==> config.mk <==
export PLATFORM = ihp-sg13g2
export DESIGN_NAME = register_unit_param
export DESIGN_NICKNAME = d
export VERILOG_FILES = /design/src/rtl/register_unit_param.sv
export SDC_FILE = /design/constraint.sdc
export NUM_CORES = 1
export LEC_CHECK = 0
export CORE_MARGIN = 24
export CORE_UTILIZATION = 60
export DETAILED_ROUTE_END_ITERATION = 6
export DONT_BUFFER_PORTS = 1
export PLACE_DENSITY = 0.82
export SYNTH_ARGS = -nofsm -noshare
export SYNTH_HDL_FRONTEND = slang
export SYNTH_SLANG_ARGS = --single-unit
==> constraint.sdc <==
create_clock -name clk -period 1.4 [get_ports clk]
set_input_delay 0.07 -clock clk [delete_from_list [all_inputs] [get_ports clk]]
set_output_delay 0.07 -clock clk [all_outputs]
set_load 0.005 [all_outputs]
==> src/rtl/register_unit_param.sv <==
// register_unit_param: general-register file with paired address-bus views, pair increment,
// registered data/address bus drives and a sticky control-conflict flag.
module register_unit_param #(
  parameter int W         = 8,
  parameter int NREG      = 8,
  parameter int PAIR_BASE = 4,
  parameter int NPAIR     = 2
) (
  input  logic               clk,
  input  logic               reset_n,
  input  logic [NREG-1:0]    ld,
  input  logic [NREG-1:0]    sel,
  input  logic [NPAIR-1:0]   ld_pair,
  input  logic [NPAIR-1:0]   sel_pair,
  input  logic [NPAIR-1:0]   inc_pair,
  input  logic [W-1:0]       data_in,
  input  logic [2*W-1:0]     addr_in,
  input  logic               clr_err,
  output logic [W-1:0]       data_out,
  output logic               data_vld,
  output logic [2*W-1:0]     addr_out,
  output logic               addr_vld,
  output logic               conflict
);
  logic [W-1:0]   r_reg [NREG];
  logic [W-1:0]   w_nxt [NREG];
  logic [NREG-1:0] w_wc;
  logic [2*W-1:0] w_pv   [NPAIR];
  logic [2*W-1:0] w_pinc [NPAIR];
  logic [W-1:0]   w_dmux;
  logic [2*W-1:0] w_amux;
  logic           w_conf;
  genvar p, g;
  for (p = 0; p < NPAIR; p++) begin : g_pv
    assign w_pv[p]   = {r_reg[PAIR_BASE+2*p], r_reg[PAIR_BASE+2*p+1]};
    assign w_pinc[p] = w_pv[p] + (2*W)'(1);
  end
  // Per-register next value with priority ld_pair > ld > inc_pair
  for (g = 0; g < NREG; g++) begin : g_reg
    if (g >= PAIR_BASE && g < PAIR_BASE + 2*NPAIR) begin : g_pair
      localparam int P  = (g - PAIR_BASE) / 2;
      localparam bit HI = ((g - PAIR_BASE) % 2) == 0;
      logic [W-1:0] w_ldv, w_incv;
      assign w_ldv    = HI ? addr_in[2*W-1:W] : addr_in[W-1:0];
      assign w_incv   = HI ? w_pinc[P][2*W-1:W] : w_pinc[P][W-1:0];
      assign w_nxt[g] = ld_pair[P] ? w_ldv : ld[g] ? data_in : inc_pair[P] ? w_incv : r_reg[g];
      assign w_wc[g]  = (ld_pair[P] & ld[g]) | (ld_pair[P] & inc_pair[P]) | (ld[g] & inc_pair[P]);
    end else begin : g_solo
      assign w_nxt[g] = ld[g] ? data_in : r_reg[g];
      assign w_wc[g]  = 1'b0;
    end
  end
  always_comb begin
    w_dmux = '0;
    w_amux = '0;
    for (int i = 0; i < NREG; i++) w_dmux = w_dmux | (r_reg[i] & {W{sel[i]}});
    for (int i = 0; i < NPAIR; i++) w_amux = w_amux | (w_pv[i] & {(2*W){sel_pair[i]}});
  end
  assign w_conf = (|w_wc) || ($countones(sel) > 1) || ($countones(sel_pair) > 1);
  always_ff @(posedge clk or negedge reset_n) begin
    if (!reset_n) begin
      for (int i = 0; i < NREG; i++) r_reg[i] <= '0;
      data_out <= '0;
      data_vld <= 1'b0;
      addr_out <= '0;
      addr_vld <= 1'b0;
      conflict <= 1'b0;
    end else begin
      for (int i = 0; i < NREG; i++) r_reg[i] <= w_nxt[i];
      data_vld <= $onehot(sel);
      data_out <= $onehot(sel) ? w_dmux : '0;
      addr_vld <= $onehot(sel_pair);
      addr_out <= $onehot(sel_pair) ? w_amux : '0;
      conflict <= w_conf | (conflict & ~clr_err);
    end
  end
endmodule
==> results of run 1 <==
-- synthesized netlist by cell type --
master / n / area (µm²)
buf_8: 5 / 118
nand2_1: 38 / 276
nor4_1: 3 / 32.7
nor2_1: 22 / 160
and2_1: 14 / 127
buf_4: 4 / 58.1
or2_1: 8 / 72.6
buf_2: 8 / 72.6
o21ai_1: 37 / 336
a21o_1: 3 / 38.1
nand3_1: 11 / 99.8
a22oi_1: 54 / 586
and4_1: 1 / 14.5
xnor2_1: 14 / 203
xor2_1: 16 / 232
a21oi_1: 24 / 218
dfrbpq_1: 91 / 4460
nor3_1: 20 / 181
nand4_1: 19 / 207
buf_1: 44 / 319
nand2b_1: 8 / 72.6
mux2_1: 37 / 671
a221oi_1: 5 / 72.6
nor4_2: 2 / 43.5
and3_1: 1 / 12.7
inv_1: 23 / 125
or3_1: 1 / 12.7
nor2b_1: 19 / 172
nor3_2: 1 / 16.3
-- worst paths after layout --
check | start | end | slack (ns) | depth (start not counted)
setup / recovery | sel[2] | data_out[0]$_DFF_PN0_ | 0.05 | 6
hold / removal | reset_n | r_reg[53]$_DFFE_PN0P_ | -0.17 | 0
setup reg to reg | r_reg[32]$_DFFE_PN0P_ | data_out[0]$_DFF_PN0_ | 0.06 | 5
hold reg to reg | r_reg[49]$_DFFE_PN0P_ | r_reg[49]$_DFFE_PN0P_ | 0.32 | 1
max in group asynchronous | reset_n | r_reg[16]$_DFFE_PN0P_ | 1.51 | 0
min in group clk | sel[7] | data_out[2]$_DFF_PN0_ | 0.01 | 3
-- cell type report --
class                      instances  area share
sequential                        91       0.433
multi-input combinational        358       0.375
timing repair buffer             106       0.138
clock buffer                      17      0.0381
inverter                          23      0.0122
clock inverter                     5     0.00265
-- kinds of logic after synthesis --
family	Yosys count	share of synthesized area
buffers and inverters	84	0.0769
muxes	37	0.0745
AOI/OAI and AO/OA	123	0.139
and+or+nand+nor	168	0.167
DFF	91	0.495
xor gates and xnor gates	30	0.0483
-- power breakdown --
part	switching, W	internal [W]	total (W)
logic	0.000331	0.000367	0.000699
registers	0.000135	0.00375	0.00389
clock network	0.000688	0.000875	0.00156
-- stage by stage --
step	worst slack (ns)	cell area, µm²	instances	util	power, W
floorplan	0.256	9010	533	-	0.00432
global placement	0.176	8570	489	0.597	0.00433
detailed placement	0.0930	8570	489	0.597	0.00435
CTS	0.0620	10100	577	0.702	0.00608
global route	0.00643	10300	600	0.717	0.00632
finish	0.0511	10300	600	0.717	0.00615
-- routing by layer --
| layer | track usage | vias up |
|---|---|---|
| Metal1 | - | 2063 |
| Metal5 | 0 | - |
| Metal3 | 0.155 | 450 |
| Metal2 | 0.284 | 2202 |
| Metal4 | 0.00637 | 11 |
-- timing repair --
| action | CTS | global route |
|---|---|---|
| setup endpoints to repair | 0 | 7 |
| gates resized for setup | 0 | 2 |
| hold endpoints to repair | 163 | 94 |
| setup buffers | 0 | 4 |
| hold buffers | 66 | 3 |
==> summary.txt, run 1 <==
Logic synthesis
  • Mean Syn Cell Area: about 17 µm²
  • Yosys warnings: 1
  • Syn Nets: around 580
  • Synth Instances: 533
  • Sequential share of the synthesized area: 0.495
  • Yosys cell types: 29
  • Seq cells post-synth: just over 90
  • Post-Syn Area: approximately 9000 µm²

Min path
  • Hold Crit Class: primary input to async pin

Critical path
  • Worst setup SP type: primary input
  • Critical path's slowest cell: dlygate4sd3_1
  • Buf/Inv on CP: 3
  • Top delay family on crit path: buffers and inverters
  • Critical path data required time: around 1.6 ns
  • Worst Path Max Fanout: 6
  • Cell Chain, Critical Path: dlygate4sd3_1, a22oi_1, dlygate4sd3_1, nand4_1, dlygate4sd3_1, and2_1
  • Critical Path AT: approximately 1.6 ns
  • Crit path top cell by count: dlygate4sd3_1
  • CP max stage delay: about 0.46 ns
  • Crit. End Element: register
  • Critical Setup Path Class: primary input to register

Detailed routing
  • Final wirelength: ~24 mm
  • DRC Markers: 0
  • DR vias/cell: 7.88
  • Iter 0 DRT Violations: 659
  • Routed wl Metal4: roughly 2.8 mm
  • Metal2 Routed Length: roughly 11 mm
  • Post-DRT Antenna Nets: 0
  • Top sig layer: Metal5
  • Metal3 Wirelength: a little under 10 mm
  • Pre-antenna DRT Iters: 5
  • Vias: roughly 4700
  • Routed len/inst: just under 40 µm

Final layout
  • Max reg flops: 64
  • Most frequent cells in the layout: dfrbpq_1 (91), dlygate4sd3_1 (69), a22oi_1 (54), nand2_1 (38)
  • Most common cell after layout, fill and taps aside: dfrbpq_1
  • Share of cells above drive strength 1: 0.0450
  • Ant diodes: 0
  • Sequential cell area: around 4500 µm²
  • Synth-to-Final Area Change: 14.2%
  • Fillcell total: about 590
  • Footprint of the multi-input gates: approximately 3900 µm²
  • Nets: 646

Timing
  • FMAX: around 740 MHz
  • Final hold violations: 91
  • RSZ-0062 raised after global routing: false
  • Final setup viols: 0
  • Setup TNS Final: 0 ns
  • Final Max Tran Viols: 0
  • Worst clock skew: 0.00834 ns
  • Pin slew with the least headroom to its limit: between 0.4 and 0.5 ns
  • Fin crit share: 0.964
  • Max-fanout violation count: 1
  • Fin Hold WS: -0.174 ns
  • Post-layout min period: 1.35 ns
  • Slew Limit Headroom: 0.831

Die
  • Initial Util: 0.628
  • Chip height: ~170 µm
  • Ports: 76
  • DIE AREA: a little under 30000 µm²
  • Die Wd: approximately 170 µm
  • # rows: 31
  • Core Area: ~14000 µm²
  • # Taps: 0

Power
  • Leak: about 340 nW
  • Peak supply drop: slightly above 6 mV
  • Pwr/cell area: 598 nW/µm²

Clocking
  • CTS Buf Count: 17
  • Clk Latency, worst-skew pair: between 0.3 and 0.4 ns
  • Longest Clk Path Bufs: 2
  • Htree depth: 4
  • CTS root buffer: buf_4
  • CTS tree: done
  • Clock transition at the registers of the reported paths: 0.04 ns
  • Clk sinks: slightly above 90

Placement
  • Port Buffers: 0
  • Detail Placement HPWL: around 15 mm
  • Placer Congestion: 0.547

Global route
  • Gr ovfl total: 0
  • Via count of the first global-routing pass: around 4300
  • Initial antenna violation count: 0
  • Largest net degree at the start of global routing: 92
  • Total GRT Usage: 0.108
  • First-pass GRT wire length: 34.0 mm

Run
  • MaxCap Viol Count: 0

Outcome
  • Status: finished with violations
  • Failing checks: negative hold slack, max-fanout violations
Note: power is estimated with default switching activity, not from simulation.
==> inputs of run 2 (changes only) <==
clock period = 1.45 ns   (was 1.4 ns; I/O delays follow)
==> summary.txt, run 2 (synthesized netlist as in run 1, its figures left out) <==
Placement
  • Detail Placement HPWL: 14.2 mm (-3.9%)
  • Placer Congestion: 0.546 (-0.11%)
  • Cell Area, Placed: 8520 µm² (-0.59%)
  • Port Buffers: 0 (unchanged)

Timing
  • Fin crit share: 0.964
  • Post-layout min period: roughly 1.4 ns
  • Final Max Tran Viols: 0 (unchanged)
  • Final setup viols: 0 (unchanged)
  • Final hold violations: 92 (+1.1%)
  • Fin Hold WS: -0.162 ns (+0.0119 ns)
  • Pin slew with the least headroom to its limit: 0.431 ns (+0.00799 ns)
  • FMAX: around 720 MHz
  • Slew Limit Headroom: 0.828 (-0.00319)
  • Max-fanout violation count: 1 (unchanged)
  • Worst clock skew: 0.00399 ns (-0.00435 ns)

Global route
  • Initial antenna violation count: 0 (unchanged)
  • Via count of the first global-routing pass: 4197 (-2.0%)
  • Total GRT Usage: 0.100 (-0.00731)
  • Gr ovfl total: 0 (unchanged)
  • Largest net degree at the start of global routing: 92 (unchanged)
  • First-pass GRT wire length: 31.7 mm (-6.8%)

Critical path
  • Critical Path AT: 1.63 ns (+0.04 ns)
  • Critical path's slowest cell: nand4_1
  • Worst setup SP type: register
  • Cell Chain, Critical Path: nand4_1, nor4_2, nand3_1, mux2_1, a21o_1
  • Crit. End Element: register
  • Critical Setup Path Class: register to register
  • R2R cell count: 5 (unchanged)
  • CP max stage delay: 0.32 ns (-0.14 ns)
  • Buf/Inv on CP: 0 (-3)
  • Worst Path Max Fanout: 7 (+1)
  • Top delay family on crit path: simple AND/OR/NAND/NOR gates
  • Critical path data required time: 1.68 ns (+0.04 ns)
  • WP depth: 5 (-1)

Outcome
  • Status: finished with violations
  • Failing checks: negative hold slack, max-fanout violations

Min path
  • Hold Crit Class: primary input to async pin

Final layout
  • Most frequent cells in the layout: dfrbpq_1 (89), dlygate4sd3_1 (74), a22oi_1 (54), nand2_1 (38)
  • Synth-to-Final Area Change: 14.3%
  • Ant diodes: 0 (unchanged)
  • Share of cells above drive strength 1: 0.0419 (-0.00305)
  • Max reg flops: 64 (unchanged)
  • Fin area: 10300 µm² (+0.11%)
  • Final core occ: 0.718 (+0.000759)
  • Most common cell after layout, fill and taps aside: dfrbpq_1
  • Nets: 642 (-0.62%)

Detailed routing
  • Iter 0 DRT Violations: 457 (-31%)
  • Post-DRT Antenna Nets: 0 (unchanged)
  • DR vias/cell: 7.82 (-0.76%)
  • Final wirelength: 22.6 mm (-4.3%)
  • Routed len/inst: 37.8 µm (-3.7%)
  • Pre-antenna DRT Iters: 5 (unchanged)
  • DRC Markers: 0 (unchanged)
  • Vias: 4659 (-1.4%)

Die
  • Initial Util: 0.628 (unchanged)
  • Core Area: 14300 µm² (unchanged)
  • # Taps: 0 (unchanged)
  • Chip height: 171 µm (unchanged)
  • DIE AREA: 29100 µm² (unchanged)
  • # rows: 31 (unchanged)
  • Ports: 76 (unchanged)
  • Die Wd: 171 µm (unchanged)

Power
  • Pwr/cell area: 573 nW/µm² (-4.1%)
  • Leak: 335 nW (-1.1%)
  • Peak supply drop: 12.1 mV (+98%)

Clocking
  • Clock transition at the registers of the reported paths: 0.04 ns (about the same)
  • CTS tree: done
  • Longest Clk Path Bufs: 2 (unchanged)
  • Clk Latency, worst-skew pair: 0.34 ns (about the same)
  • Htree depth: 4 (unchanged)
  • Clk sinks: 91 (unchanged)
  • CTS root buffer: buf_4
  • CTS Buf Count: 17 (unchanged)

Run
  • MaxCap Viol Count: 0 (unchanged)
[run 2: changes by cell type in the layout (fill, tap and decap cells not counted)]
cell and change:
buf_4 -2, dlygate4sd3_1 +5, buf_2 -3, nor4_1 -1, dfrbpq_2 +2, dfrbpq_1 -2, buf_1 -4, nor4_2 +1
[run 2: final timing paths]
| check | slack, ns | end | start |
|---|---|---|---|
| setup / recovery | 0.05 | r_reg[31]$_DFFE_PN0P_ | r_reg[20]$_DFFE_PN0P_ |
| min in group clk | -0.01 | data_out[5]$_DFF_PN0_ | sel[6] |
| hold / removal | -0.16 | r_reg[39]$_DFFE_PN0P_ | reset_n |
| max in group asynchronous | 1.52 | r_reg[48]$_DFFE_PN0P_ | reset_n |
| hold reg to reg | 0.32 | r_reg[49]$_DFFE_PN0P_ | r_reg[49]$_DFFE_PN0P_ |
| setup reg to reg | 0.05 | r_reg[31]$_DFFE_PN0P_ | r_reg[20]$_DFFE_PN0P_ |
[run 2: per-layer routing]
metal | track usage | up-vias | wire, µm
Metal1 | - | 2058 | -
Metal2 | 0.247 | 2198 | 10200
Metal3 | 0.154 | 388 | 9700
Metal4 | 0.0117 | 15 | 2570
Metal5 | 0 | - | 122
[run 2: cell type report]
class | instances | area [µm²]
clock buffers | 17 | 392
clock inverters | 5 | 27.2
fillers | 599 | 4050
inverters | 23 | 125
multi-input cells | 358 | 3870
flip-flops and latches | 91 | 4460
repair buffers | 102 | 1420
[run 2: what timing repair did]
| action | 4_1_cts | 5_1_grt |
|---|---|---|
| hold endpoints to repair | 165 | 97 |
| setup endpoints to repair | 0 | 4 |
| resized for setup | 0 | 3 |
| setup buffers | 0 | 3 |
| hold buffers | 67 | 9 |
[run 2: metrics by stage]
step                      setup TNS, ns  worst slack [ns]  total power, W  std cells
after detailed placement              0             0.150         0.00419        482
after CTS                             0            0.0344         0.00585        571
after global routing           -0.00357          -0.00357         0.00607        596
final                                 0            0.0517         0.00590        596
after floorplan                       0             0.306         0.00418        533
after global placement                0             0.191         0.00417        482
[run 2: power breakdown]
part	switching [W]	total, W	internal [W]
logic	0.000294	0.000652	0.000358
registers	0.000146	0.00377	0.00362
clock network	0.000637	0.00148	0.000844
total	0.00108	0.00590	0.00482
